**src/rtl/acc_stack.sv**
```systemverilog
// acc_stack: parametrised accumulator with carry/zero flags and a DEPTH-entry
// LIFO of {acc, C, Z} snapshots for context save/restore.
//
// Ports:
//   CLK, CLR          clock, synchronous active-high reset
//   A_imm             immediate operand (zero- or sign-extended to WIDTH)
//   B_rf, B_alu       register-file operand, ALU result
//   SelAcc            00 immediate, 01 B_rf, 1x B_alu
//   LoadAcc           load selected source and cin/zin into acc/flags
//   Push, Pop         save / restore snapshot (both = swap with top)
//   ErrClr            clear sticky err (a new error in the same cycle wins)
//   cin, zin          flag inputs
//   acc_out, cout, zout  registered accumulator and flags
//   depth             occupied entries, 0..DEPTH
//   full, empty       decoded from depth
//   err               sticky overflow/underflow flag
module acc_stack #(
  parameter int WIDTH    = 8,
  parameter int IMM_W    = 4,
  parameter int DEPTH    = 4,
  parameter int SIGN_EXT = 0
) (
  input  logic                       CLK,
  input  logic                       CLR,
  input  logic [IMM_W-1:0]           A_imm,
  input  logic [WIDTH-1:0]           B_rf,
  input  logic [WIDTH-1:0]           B_alu,
  input  logic [1:0]                 SelAcc,
  input  logic                       LoadAcc,
  input  logic                       Push,
  input  logic                       Pop,
  input  logic                       ErrClr,
  input  logic                       cin,
  input  logic                       zin,
  output logic [WIDTH-1:0]           acc_out,
  output logic                       cout,
  output logic                       zout,
  output logic [$clog2(DEPTH):0]     depth,
  output logic                       full,
  output logic                       empty,
  output logic                       err
);

  localparam int AW = $clog2(DEPTH);
  localparam int DW = AW + 1;
  localparam int EW = WIDTH + 2;  // {acc, C, Z}

  logic [WIDTH-1:0] acc_q, acc_d;
  logic             cout_q, cout_d;
  logic             zout_q, zout_d;
  logic [DW-1:0]    depth_q, depth_d;
  logic             err_q, err_d;

  // Snapshot storage; read asynchronously because a pop must land in the
  // accumulator on the same edge it is sampled.
  logic [EW-1:0]    mem_q [DEPTH];

  logic [WIDTH-1:0] imm_ext;
  logic [WIDTH-1:0] src_sel;
  logic [EW-1:0]    cur_snap;
  logic [EW-1:0]    top_snap;
  logic [AW-1:0]    top_idx;
  logic [AW-1:0]    wr_idx;
  logic [EW-1:0]    wr_data;
  logic             wr_en;
  logic             new_err;
  logic             is_full;
  logic             is_empty;

  // Immediate extension, bit by bit so IMM_W == WIDTH needs no special case.
  always_comb begin
    imm_ext = '0;
    for (int i = 0; i < WIDTH; i++) begin
      if (i < IMM_W)
        imm_ext[i] = A_imm[i];
      else if (SIGN_EXT != 0)
        imm_ext[i] = A_imm[IMM_W-1];
      else
        imm_ext[i] = 1'b0;
    end
  end

  always_comb begin
    unique case (SelAcc)
      2'b00:   src_sel = imm_ext;
      2'b01:   src_sel = B_rf;
      default: src_sel = B_alu;
    endcase
  end

  assign is_full  = (depth_q == DW'(DEPTH));
  assign is_empty = (depth_q == '0);
  assign cur_snap = {acc_q, cout_q, zout_q};
  // When empty this index wraps to DEPTH-1; it is never used in that case.
  assign top_idx  = depth_q[AW-1:0] - 1'b1;
  assign top_snap = mem_q[top_idx];

  always_comb begin
    acc_d   = acc_q;
    cout_d  = cout_q;
    zout_d  = zout_q;
    depth_d = depth_q;
    wr_en   = 1'b0;
    wr_idx  = depth_q[AW-1:0];
    wr_data = cur_snap;
    new_err = 1'b0;

    unique case ({Push, Pop})
      2'b11: begin
        // Swap: top entry and live accumulator exchange places.
        if (!is_empty) begin
          {acc_d, cout_d, zout_d} = top_snap;
          wr_en  = 1'b1;
          wr_idx = top_idx;
        end else begin
          new_err = 1'b1;
        end
      end
      2'b01: begin
        if (!is_empty) begin
          {acc_d, cout_d, zout_d} = top_snap;
          depth_d = depth_q - 1'b1;
        end else begin
          new_err = 1'b1;
        end
      end
      2'b10: begin
        if (!is_full) begin
          wr_en   = 1'b1;
          depth_d = depth_q + 1'b1;
        end else begin
          new_err = 1'b1;
        end
        // The pre-edge value is saved, so a load in the same cycle is safe.
        if (LoadAcc) begin
          acc_d  = src_sel;
          cout_d = cin;
          zout_d = zin;
        end
      end
      default: begin
        if (LoadAcc) begin
          acc_d  = src_sel;
          cout_d = cin;
          zout_d = zin;
        end
      end
    endcase

    if (new_err)
      err_d = 1'b1;
    else if (ErrClr)
      err_d = 1'b0;
    else
      err_d = err_q;
  end

  always_ff @(posedge CLK) begin
    if (CLR) begin
      acc_q   <= '0;
      cout_q  <= 1'b0;
      zout_q  <= 1'b0;
      depth_q <= '0;
      err_q   <= 1'b0;
    end else begin
      acc_q   <= acc_d;
      cout_q  <= cout_d;
      zout_q  <= zout_d;
      depth_q <= depth_d;
      err_q   <= err_d;
    end
  end

  // Storage is not reset; reset only suppresses the write.
  always_ff @(posedge CLK) begin
    if (wr_en && !CLR)
      mem_q[wr_idx] <= wr_data;
  end

  assign acc_out = acc_q;
  assign cout    = cout_q;
  assign zout    = zout_q;
  assign depth   = depth_q;
  assign err     = err_q;
  assign full    = is_full;
  assign empty   = is_empty;

endmodule

```
**config.mk**
```make
export PLATFORM = asap7
export DESIGN_NAME = acc_stack
export DESIGN_NICKNAME = d
export VERILOG_FILES = /design/src/rtl/acc_stack.sv
export SDC_FILE = /design/constraint.sdc
export NUM_CORES = 1
export LEC_CHECK = 0
export ABC_CLOCK_PERIOD_IN_PS = 600
export BUFFER_PORTS_ARGS = -buffer_cell BUFx2_ASAP7_75t_R
export CORE_MARGIN = 1
export CORE_UTILIZATION = 63
export CORNER = WC
export CTS_CLUSTER_SIZE = 10
export DETAILED_ROUTE_END_ITERATION = 16
export PLACE_DENSITY_LB_ADDON = 0.3
export SYNTH_ARGS = -nofsm -noshare
export SYNTH_HDL_FRONTEND = slang
export SYNTH_SLANG_ARGS = --single-unit
```
**constraint.sdc**
```tcl
# times in ps, capacitances in fF
create_clock -name CLK -period 600 [get_ports CLK]
set_input_delay 90 -clock CLK [delete_from_list [all_inputs] [get_ports CLK]]
set_output_delay 90 -clock CLK [all_outputs]
set_load 2 [all_outputs]
```
# After elaboration in Yosys (flattened, before gate mapping)
# Memories as Yosys holds them, arrays and structs flattened.
# Cells that the tools add are included.
# op_classes
addsub	3
n_reduce_logical	10
eq_ne	8
n_mux	25
# ops
operator	count
$mux W8	3
$pmux W8 S2	1
$mux W1	14
$mux W3	2
$ne A2 B2 Y1 const B	3
$pmux W3 S2	1
$reduce_bool A2 Y1	3
$eq A2 B1 Y1 const B	2
$eq A2 B2 Y1 const B	2
$mux W2	2
$pmux W1 S2	2
$add A3 B1 Y3 const B	1
$eq A3 B3 Y1 const B	1
$logic_not A3 Y1	1
$reduce_and A3 Y1	1
$sub A3 B1 Y3 const B	1
$logic_not A2 Y1	1
$reduce_and A2 Y1	1
$reduce_or A2 Y1	1
$sub A2 B1 Y2 const B	1
$logic_and A1 B1 Y1	1
$logic_not A1 Y1	1
# word_totals
regBits	14
mem_bits_rw	40
word_cells	52
memories	1
# mem_list
memory	words	word_bits	read_ports	rd_ports_with_merged_regs	wr	line_no	text
mem_q	4	10	1	0	1	56	logic [EW-1:0] mem_q [DEPTH];

# Logic depth before layout (Yosys ltp)
# Gate-level depths: netlist of the first run.
# logic_depth
depth_word	6
depth_mapped	7
ltp_nobuf	4

# Worst setup path before layout of the first run
# Ideal clock, no wire load.
# synth_path
kind	flip-flop to flip-flop
from	register depth_q[1] (netlist: depth[1])
to	memory mem_q[1][0] (netlist bit)
stages_incl_launch_ff	7
setup_slack_ps	233.7
required_time_ps	571.1
synth_period_minus_slack_ps	366.3
t_arrival_ps	337.4
path_cell_list	DFFHQNx1 -> BUFx4f -> BUFx3 -> NAND2x1 -> BUFx5 -> AO211x2 -> OA21x2
# synth_between
elab_chain_len	6
elab_cells_between_ends	11
cone_classes	add/sub (1); eq/ne (1); mux (7); reduce/logical (2)
# synth_rtl
element	line_no	text
from (decl)	51	logic [DW-1:0] depth_q, depth_d;
from (signal assigned)	169	depth_q <= depth_d;
$eq A3 B3 Y1 / $logic_not A3 Y1 (equally long branches)	91, 92	
$mux W1, on equally long branches	128, 111	
$pmux W1 S2	108	unique case ({Push, Pop})
$logic_and A1 B1 Y1	176	if (wr_en && !CLR)
$mux W1	176	
$mux W1 (not written as such)	177	mem_q[wr_idx] <= wr_data;
to (decl)	56	
# Parallel ways exist; a longest one is shown, timed or not.

# Worst setup path after layout of the first run
# layout_path
from	register depth_q[1] (netlist: depth[1])
to	output port empty
# layout_between
elab_chain_len	1
# layout_rtl
element	line_no	text
$logic_not A3 Y1	92	assign is_empty = (depth_q == '0);
to (decl)	40	output logic empty,
# No other way between the ends.

==> results of run 1 <==
## worst paths after layout
kind              depth (start not counted)  startpoint          end  slack (ps)
setup / recovery                          3    depth[1]        empty          69
setup reg to reg                          4    depth[0]  mem_q[0][3]          90
hold reg to reg                           1  acc_out[7]  mem_q[3][9]          69
hold / removal                            2         CLR     depth[1]          14
## power by group through the flow
stage,Clock (W),Combinational (W),Sequential (W)
after floorplan,0,0.0000595,0.000128
after global placement,0,0.0000633,0.000129
after detailed placement,0,0.0000643,0.000130
after CTS,0.0000540,0.0000645,0.000126
after global routing,0.0000560,0.0000680,0.000128
final,0.0000541,0.0000646,0.000126
## cell families (layout without fill, tap and decap cells)
family / Yosys count / in the layout
AOI/OAI and AO/OA: 113 / 113
buffers and inverters: 85 / 112
and+or+nand+nor: 89 / 89
DFF: 54 / 54
xor gates and xnor gates: 3 / 3
## synth_stat cells, types with 3 or more instances
cell and n:
AND2x2 7, AOI21x1 14, OR3x1 10, AO21x1 6, NOR2x1 14, BUFx2 9, AO32x1 10, OA21x2 42
OA22x2 4, AO221x1 4, OA211x2 10, BUFx3 16, NAND2x1 26, AO211x2 20, OR2x2 3, BUFx12f 3
INVx1 50, OR4x1 10, DFFHQNx1 54, AND3x1 13
## state kept, by name, summed over array words and instances (netlist names)
signal / count
acc_out: 8
cout: 1
depth: 3
err: 1
mem_q: 40
zout: 1
## metal layers
layer  GRT usage (%)  part of all wire [%]  up-vias  routed length [um]
M3              18.9                    47      201                 402
M4              3.23                    13       27                 110
M5              2.29                   2.8        0                  24
M2              22.4                    36     1692                 309
M7                 0                     0        -                   0
M6                 0                     0        0                   0
M1                 -                     -     1224                   -
## per-stage QoR
stage | worst slack [ps] | total power, W | hold slack [ps] | area, um2 | utilization (%)
4_1_cts | 72.0 | 0.000245 | 15.6 | 48.4 | 68.7
5_1_grt | 55.7 | 0.000252 | 13.3 | 48.4 | 68.7
3_3_place_gp | 115 | 0.000193 | 75.9 | 47.3 | 67.1
6_report | 69.5 | 0.000245 | 13.8 | 48.4 | 68.7
2_1_floorplan | 234 | 0.000187 | 75.4 | 45.2 | -
3_5_place_dp | 107 | 0.000194 | 77.7 | 47.3 | 67.1
## worst max-delay path, cell delays in order, from the launching register on
cell and delay (ps):
DFFHQNx1 185, BUFx2 79, AND3x2 49, BUFx2 34
## final cells by class
cell class / count / area (um2) / area share [%]
clock buffers: 7 / 1.01 / 2.08
clock inverters: 1 / 0.102 / 0.211
inverters: 52 / 2.30 / 4.75
multi-input cells: 205 / 23.7 / 48.9
flip-flops and latches: 54 / 15.8 / 32.5
well taps: 62 / 1.81 / 3.73
repair buffers: 52 / 3.79 / 7.82
==> summary.txt, run 1 <==
Run status
  – Outcome: completed

Routing
  – Vias/cell: approximately 7.3
  – Post-route ant nets: 0
  – DRC viols: 0
  – Iteration-0 DRC Markers: 94
  – DR vias: 3144
  – WL/cell: between 1.5 and 2 um
  – DRT Pass-1 Iters: 4
  – Post-Route WL: around 850 um

Layout
  – Antenna diodes: 0
  – Nets: 400
  – Fillers: 368
  – Post-Layout Cell Count: 433
  – Commonest non-fill, non-tap cells in the layout: BUFx2 (57), DFFHQNx1 (53), INVx1 (50), OA21x2 (42), NAND2x1 (26)
  – Commonest non-fill, non-tap cell in the layout: BUFx2
  – Syn-to-layout area delta: 7.16%
  – Share of layout cells above drive strength 1: about two fifths

Worst setup path
  – Setup CP Type: reg2out
  – Maximum fanout along the worst path: 17
  – WP data arrival: approximately 440 ps
  – Req. time, crit path: 510 ps
  – Critical Path End Type: output port
  – CP Launch Type: flop

Yosys
  – Post-synthesis simple-gate area fraction: between 10% and 20%
  – Top post-synthesis cells by area: DFFHQNx1 (35%), AO211x2 (10%), OA21x2 (9.5%), NAND2x1 (5.0%), INVx1 (4.8%)
  – Adder-Cell Fraction of Synth Area: 0%
  – Post-synth ARST share: 0%
  – Syn Nets: 374
  – Post-synthesis xor/xnor area fraction: 1.10%
  – Yosys top cell by area: DFFHQNx1
  – Compound-Gate Fraction of Synth Area: 33.3%
  – Syn Inst Count: 344
  – Yosys reg bits: 54
  – YS warnings: 1
  – Sequential fraction of the synthesis area: 34.8%
  – Cell area after synthesis: 45.2 um2
  – Yosys top cell area share: 34.8%
  – Post-Syn Area per Cell: 0.131 um2
  – Synth unique cells: 33
  – Post-synth top flop: DFFHQNx1
  – Main combinational cell family by area after synthesis: compound AO/OA/AOI/OAI gates

Pwr
  – Reg power frac: 51.6%
  – PwrDens: approximately 5100 nW/um2
  – Switching Share: between 20% and 30%
  – VDD IR-drop max: 0.00140 V
  – Clock share of power: 22.1%
  – P_int: 0.000176 W
  – Combinational power share: 26.4%
  – Sw Pwr: 0.0000683 W
  – Static leakage: 557 nW

Die
  – Die Y: 10.5 um
  – I/O pin total: 46
  – Die area: roughly 110 um2
  – Die X: between 10 and 15 um
  – Initial Util: 64.1%
  – Rows: 31
  – Core area: 70.5 um2

STA
  – Final Skew: 10.3 ps
  – Slew Limit Fails: 0
  – Worst rel slew slack: ~14%
  – RSZ-0062 raised after global routing: no
  – Final hold violations: 0
  – Least-Margin Pin Slew: approximately 280 ps
  – Setup TNS: 0 ps
  – Endpoints failing setup: 0
  – Achievable frequency: 1880 MHz
  – Post-route minimum period: 531 ps
  – Fin crit share: between 80% and 90%

Placed design
  – RD Place Congestion: 0.533
  – PortBufs: between 40 and 50
  – Post-DP HPWL: 636 um
  – Placed insts: around 430

Clock network
  – CTS tree: built
  – Worst-case clock buffer depth: 2
  – Root buffer cell: BUFx2
  – Clock sinks: 54
  – CTS Hold Bufs: 0
  – Post-cts gate resize count: 0
  – Skew-Pair Late Insertion Delay: between 90 and 100 ps
  – # H-tree levels: 2
  – Setup bufs post-CTS: 0
  – TritonCTS buffer count: 5
  – Clock transition at path regs: 79 ps

GRT
  – Vias in the first global route: 2939
  – GRT Overall Usage: ~9.6%
  – Global-route wire length before repair: 1.37 mm
  – Grt ovf: 0
  – Largest net degree at the start of global routing: 22

Hold path
  – Hold Path Class: in2reg

Flow run
  – MaxCap Viol Count: 0
No activity file was read; power rests on OpenSTA's default activity.
==> run 2, diff against run 1 <==
- BUFFER_PORTS_ARGS: -buffer_cell BUFx2_ASAP7_75t_R -> -buffer_cell BUFx4_ASAP7_75t_R
- CTS_CLUSTER_DIAMETER: default -> 50
==> run 2 against run 1 <==
- die area unchanged
- register-to-register slack improved by 7 ps
- first-iteration DRC count decreased by 52%
- clock skew down 1.2 ps
- sequential cell count stayed put
- combinational power up 5.1%
- worst hold slack improved by 6.3 ps
- critical path depth up 1
- non-clock buffer count is 1 higher
- global-route usage barely moved
- core utilization is 1.5 points higher
==> summary.txt, run 2 (same netlist as run 1, synthesis figures left out) <==
GRT
  – Largest net degree at the start of global routing: 22
  – M3 Use GR: 18.4%
  – Vias in the first global route: 2901
  – GRT Max-Usage Layer: M2
  – Global routing usage on M4: 2.57%
  – Global-route wire length before repair: 1.38 mm
  – GRT Overall Usage: a little under a tenth
  – Grt ovf: 0
  – GR Util M2: 23.2%

Run status
  – Outcome: completed

Flow run
  – MaxCap Viol Count: 0

Clock network
  – Setup bufs post-CTS: 0
  – Clock sinks: between 50 and 60
  – Clock transition at path regs: 70 ps
  – # H-tree levels: 2
  – CTS tree: built
  – Worst-case clock buffer depth: 2
  – Post-cts gate resize count: 0
  – TritonCTS buffer count: 5
  – CTS Hold Bufs: 0
  – Root buffer cell: BUFx2
  – Skew-Pair Late Insertion Delay: 87 ps

Worst setup path
  – Req. time, crit path: 510 ps
  – CP Launch Type: flop
  – Setup CP Type: reg2out
  – WP data arrival: 437 ps
  – Critical Path End Type: output port
  – Maximum fanout along the worst path: 20

Routing
  – Vias/cell: 7.14
  – DRC viols: 0
  – Post-route ant nets: 0
  – Iteration-0 DRC Markers: 45
  – Post-Route WL: 838 um
  – DRT Pass-1 Iters: 4
  – DR vias: a little over 3000
  – WL/cell: 1.93 um

Pwr
  – Static leakage: roughly 600 nW
  – PwrDens: roughly 4800 nW/um2
  – VDD IR-drop max: 0.00142 V

Layout
  – Antenna diodes: 0
  – Commonest non-fill, non-tap cell in the layout: DFFHQNx1
  – Nets: 401
  – Post-Layout Cell Count: 434
  – Largest register FFs: 40
  – Commonest non-fill, non-tap cells in the layout: DFFHQNx1 (53), INVx1 (50), BUFx4 (45), OA21x2 (42), NAND2x1 (26)
  – Final instance area: 49.5 um2
  – Most flops, register: mem_q
  – Syn-to-layout area delta: 9.51%
  – Share of layout cells above drive strength 1: 41.9%
  – Util after Layout: 70.2%
  – Fillers: between 300 and 400

STA
  – Post-route minimum period: roughly 530 ps
  – Achievable frequency: about 1900 MHz
  – Setup WS post-layout: 73.3 ps
  – RSZ-0062 raised after global routing: no
  – Fin crit share: 87.8%
  – Final Skew: 9.10 ps
  – Endpoints failing setup: 0
  – Least-Margin Pin Slew: 186 ps
  – Worst rel slew slack: 41.7%
  – Setup TNS: 0 ps
  – Slew Limit Fails: 0
  – Final hold violations: 0

Die
  – Die area: roughly 110 um2
  – Die X: 10.5 um
  – Core area: 70.5 um2
  – Initial Util: 64.1%
  – I/O pin total: 46
  – Rows: 31
  – Die Y: 10.5 um

Placed design
  – Post-DP HPWL: 636 um
  – Pre-CTS WS: 109 ps
  – Area after DPL: about 49 um2
  – PortBufs: 45
  – RD Place Congestion: 0.581
  – Placed insts: 426

Hold path
  – Hold Path Class: in2reg
run 2: path summary, 6_finish.rpt:
check	slack (ps)	from	depth (start not counted)	to
hold / removal	20	CLR	2	depth[1]
setup / recovery	73	depth[0]	4	full
hold reg to reg	71	acc_out[7]	1	mem_q[3][9]
setup reg to reg	97	depth[0]	4	mem_q[0][0]
run 2: layout make-up:
class / instances / area [um2] / area share (%)
clock buffers: 8 / 0.758 / 1.53
inverters: 52 / 2.30 / 4.65
multi-input cells: 205 / 23.7 / 47.8
flip-flops and latches: 54 / 15.8 / 31.8
well taps: 62 / 1.81 / 3.65
repair buffers: 53 / 5.21 / 10.5
run 2: critical path, stage by stage, from the launching register on:
cell and delay, ps:
DFFHQNx2 140, BUFx3 75, NAND2x2 57, NOR2x1 28, BUFx4 50
run 2: per-layer routing:
layer	part of all wire [%]	wire (um)	vias up
M3	47	394	234
M6	0	0	0
M4	13	106	24
M5	2.7	23	0
M2	37	314	1613
M1	-	-	1226
M7	0	0	-
run 2: power by group:
part           switching (W)  internal, W
Clock              0.0000255    0.0000159
Combinational      0.0000297    0.0000377
Sequential         0.0000111     0.000115
Total              0.0000663     0.000168
run 2: metrics by stage:
step	hold slack (ps)	total power [W]
finish	20.1	0.000235
global route	16.6	0.000242
CTS	19.4	0.000235
detailed placement	77.2	0.000197
global placement	75.8	0.000196
floorplan	75.4	0.000187
==> run 3, diff against run 2 <==
- ABC_AREA: default -> 1
- ABC_CLOCK_PERIOD_IN_PS: 600 -> default
- CORE_UTILIZATION: 63 -> 64
==> run 3 against run 2 <==
- synthesized cell count grew 22%
- global-route usage grew 0.28 points
- routed wire length grew 13%
- register-to-register slack lost 28 ps
- core utilization grew 4.8 points
- worst hold slack gained 13 ps
- cell area grew 17%
- first-iteration DRC count shrank 36%
- clock power grew 32%
- highest routed layer unchanged
==> summary.txt, run 3 <==
Clock network
  – Clock transition at path regs: 76 ps
  – CTS Hold Bufs: 0
  – Setup bufs post-CTS: 0
  – CTS tree: built
  – Post-cts gate resize count: 0
  – # H-tree levels: 2
  – Skew-Pair Late Insertion Delay: approximately 89 ps
  – Root buffer cell: BUFx2
  – TritonCTS buffer count: 5
  – Worst-case clock buffer depth: 2
  – Clock sinks: 54

Layout
  – Antenna diodes: 0
  – Commonest non-fill, non-tap cells in the layout: INVx1 (80), OAI21x1 (74), NAND2x1 (62), DFFHQNx1 (54), BUFx4 (45)
  – Nets: 489
  – Commonest non-fill, non-tap cell in the layout: INVx1
  – Util after Layout: between 70% and 80%
  – Largest register FFs: 40
  – Share of layout cells above drive strength 1: 18.7%
  – Fillers: ~410
  – Most flops, register: mem_q
  – Syn-to-layout area delta: 12.9%

Flow run
  – MaxCap Viol Count: 0

STA
  – Achievable frequency: 1880 MHz
  – Final Skew: 10.1 ps
  – Slew Limit Fails: 0
  – Least-Margin Pin Slew: 213 ps
  – Fin crit share: 88.6%
  – Setup TNS: 0 ps
  – Worst rel slew slack: 33.3%
  – Final hold violations: 0
  – RSZ-0062 raised after global routing: no
  – Post-route minimum period: 531 ps
  – Endpoints failing setup: 0
  – Setup WS post-layout: 68.6 ps

Pwr
  – PwrDens: 4320 nW/um2
  – Static leakage: 621 nW
  – VDD IR-drop max: roughly 0.0014 V

Yosys
  – Sequential fraction of the synthesis area: a little under a third
  – Adder-Cell Fraction of Synth Area: 0%
  – Post-synth top flop: DFFHQNx1
  – Commonest cells post-synth: INVx1 (81), OAI21x1 (74), NAND2x1 (62)
  – Yosys top cell by area: DFFHQNx1
  – Compound-Gate Fraction of Synth Area: 29.8%
  – Cell area after synthesis: 51.2 um2
  – Post-synthesis xor/xnor area fraction: 0.313%
  – Post-synth ARST share: 0%
  – Count leader, synth: INVx1
  – Synth unique cells: 22
  – Syn Nets: 451
  – Post-synthesis simple-gate area fraction: 28.6%
  – Yosys reg bits: 54
  – Top post-synthesis cells by area: DFFHQNx1 (31%), OAI21x1 (17%), NAND3x1 (11%), NAND2x1 (11%), INVx1 (6.9%)
  – Syn Inst Count: 421
  – YS warnings: 1
  – Post-Syn Area per Cell: 0.122 um2
  – Yosys top cell area share: 30.8%
  – Main combinational cell family by area after synthesis: compound AO/OA/AOI/OAI gates

Hold path
  – Hold Path Class: in2reg
  – Worst hold start: CLR

Placed design
  – Post-DP HPWL: 724 um
  – PortBufs: 45
  – Pre-CTS WS: 77.0 ps
  – RD Place Congestion: 0.558

Routing
  – WL M2: 383 um
  – DR vias: 3561
  – Vias/cell: 6.80
  – DRC viols: 0
  – DRT Pass-1 Iters: 2
  – Iteration-0 DRC Markers: 29
  – Post-route ant nets: 0
  – M4 wire length: 101 um
  – Post-Route WL: 943 um
  – M3 WL: 438 um
  – WL/cell: 1.80 um

GRT
  – Largest net degree at the start of global routing: 24
  – Grt ovf: 0
  – GRT Overall Usage: 9.86%
  – Vias in the first global route: 3301
  – Global-route wire length before repair: 1.55 mm

Worst setup path
  – Critical Path End Type: flop
  – Maximum fanout along the worst path: 12
  – WP data arrival: 620 ps
  – Req. time, crit path: 688 ps
  – Setup CP Type: reg2reg
  – CP startpoint: depth[0]
  – CP Launch Type: flop
  – RR Startpoint: depth[0]
  – Flop-to-flop setup slack: 69 ps

Die
  – Die area: 120 um2
  – Rows: 32
  – Die Y: 10.9 um
  – Die X: roughly 11 um
  – Initial Util: 66.5%
  – I/O pin total: 46
  – Core area: between 70 and 80 um2

Run status
  – Outcome: completed
==> run 3: logic make-up (layout without fill, tap and decap cells) <==
group | count (synthesis) | in the layout
AOI/OAI and AO/OA | 128 | 128
DFF | 54 | 54
xor gates and xnor gates | 1 | 1
and+or+nand+nor | 133 | 133
buffers and inverters | 105 | 144
==> run 3: through the flow <==
step           instance area (um2)  hold slack (ps)  std cells  total power, W
2_1_floorplan                 51.2             73.8        421        0.000183
3_3_place_gp                  56.6             74.6        516        0.000197
3_5_place_dp                  56.6             75.5        516        0.000198
4_1_cts                       57.7             32.1        524        0.000250
5_1_grt                       57.7             27.9        524        0.000256
6_report                      57.7             33.3        524        0.000249
==> run 3: worst paths after layout <==
path / depth (start not counted) / end
worst max-delay path: 6 / mem_q[3][0]
worst min-delay path: 2 / zout
worst max register to register: 6 / mem_q[3][0]
worst min register to register: 1 / mem_q[3][8]
==> run 3: critical path, cell delays in order, from the launching register on <==
cell      delay, ps
DFFHQNx1        135
AND2x2           98
NOR2x2           60
OAI21x1          75
NAND2x1          95
OAI21x1          41
OAI21x1          23
==> run 3: layer usage <==
| layer | global-route usage [%] | part of all wire [%] | up-vias |
|---|---|---|---|
| M7 | 0 | 0 | - |
| M6 | 0 | 0 | 0 |
| M5 | 2.10 | 2.0 | 0 |
| M4 | 2.29 | 11 | 23 |
| M3 | 18.8 | 46 | 192 |
| M2 | 24.8 | 41 | 1928 |
| M1 | - | - | 1418 |
==> run 3: power breakdown <==
group	switching (W)	internal (W)
Combinational	0.0000530	0.0000298
Clock	0.0000268	0.0000277
Sequential	0.00000694	0.000104
Total	0.0000867	0.000162
==> run 3: final cells by class <==
cell class / instances / area, um2 / area share [%]
multi-input combinational: 262 / 30.1 / 52.1
sequential: 54 / 15.7 / 27.3
timing repair buffer: 53 / 5.26 / 9.12
inverter: 83 / 3.67 / 6.36
tap: 64 / 1.87 / 3.23
clock buffer: 8 / 1.12 / 1.94
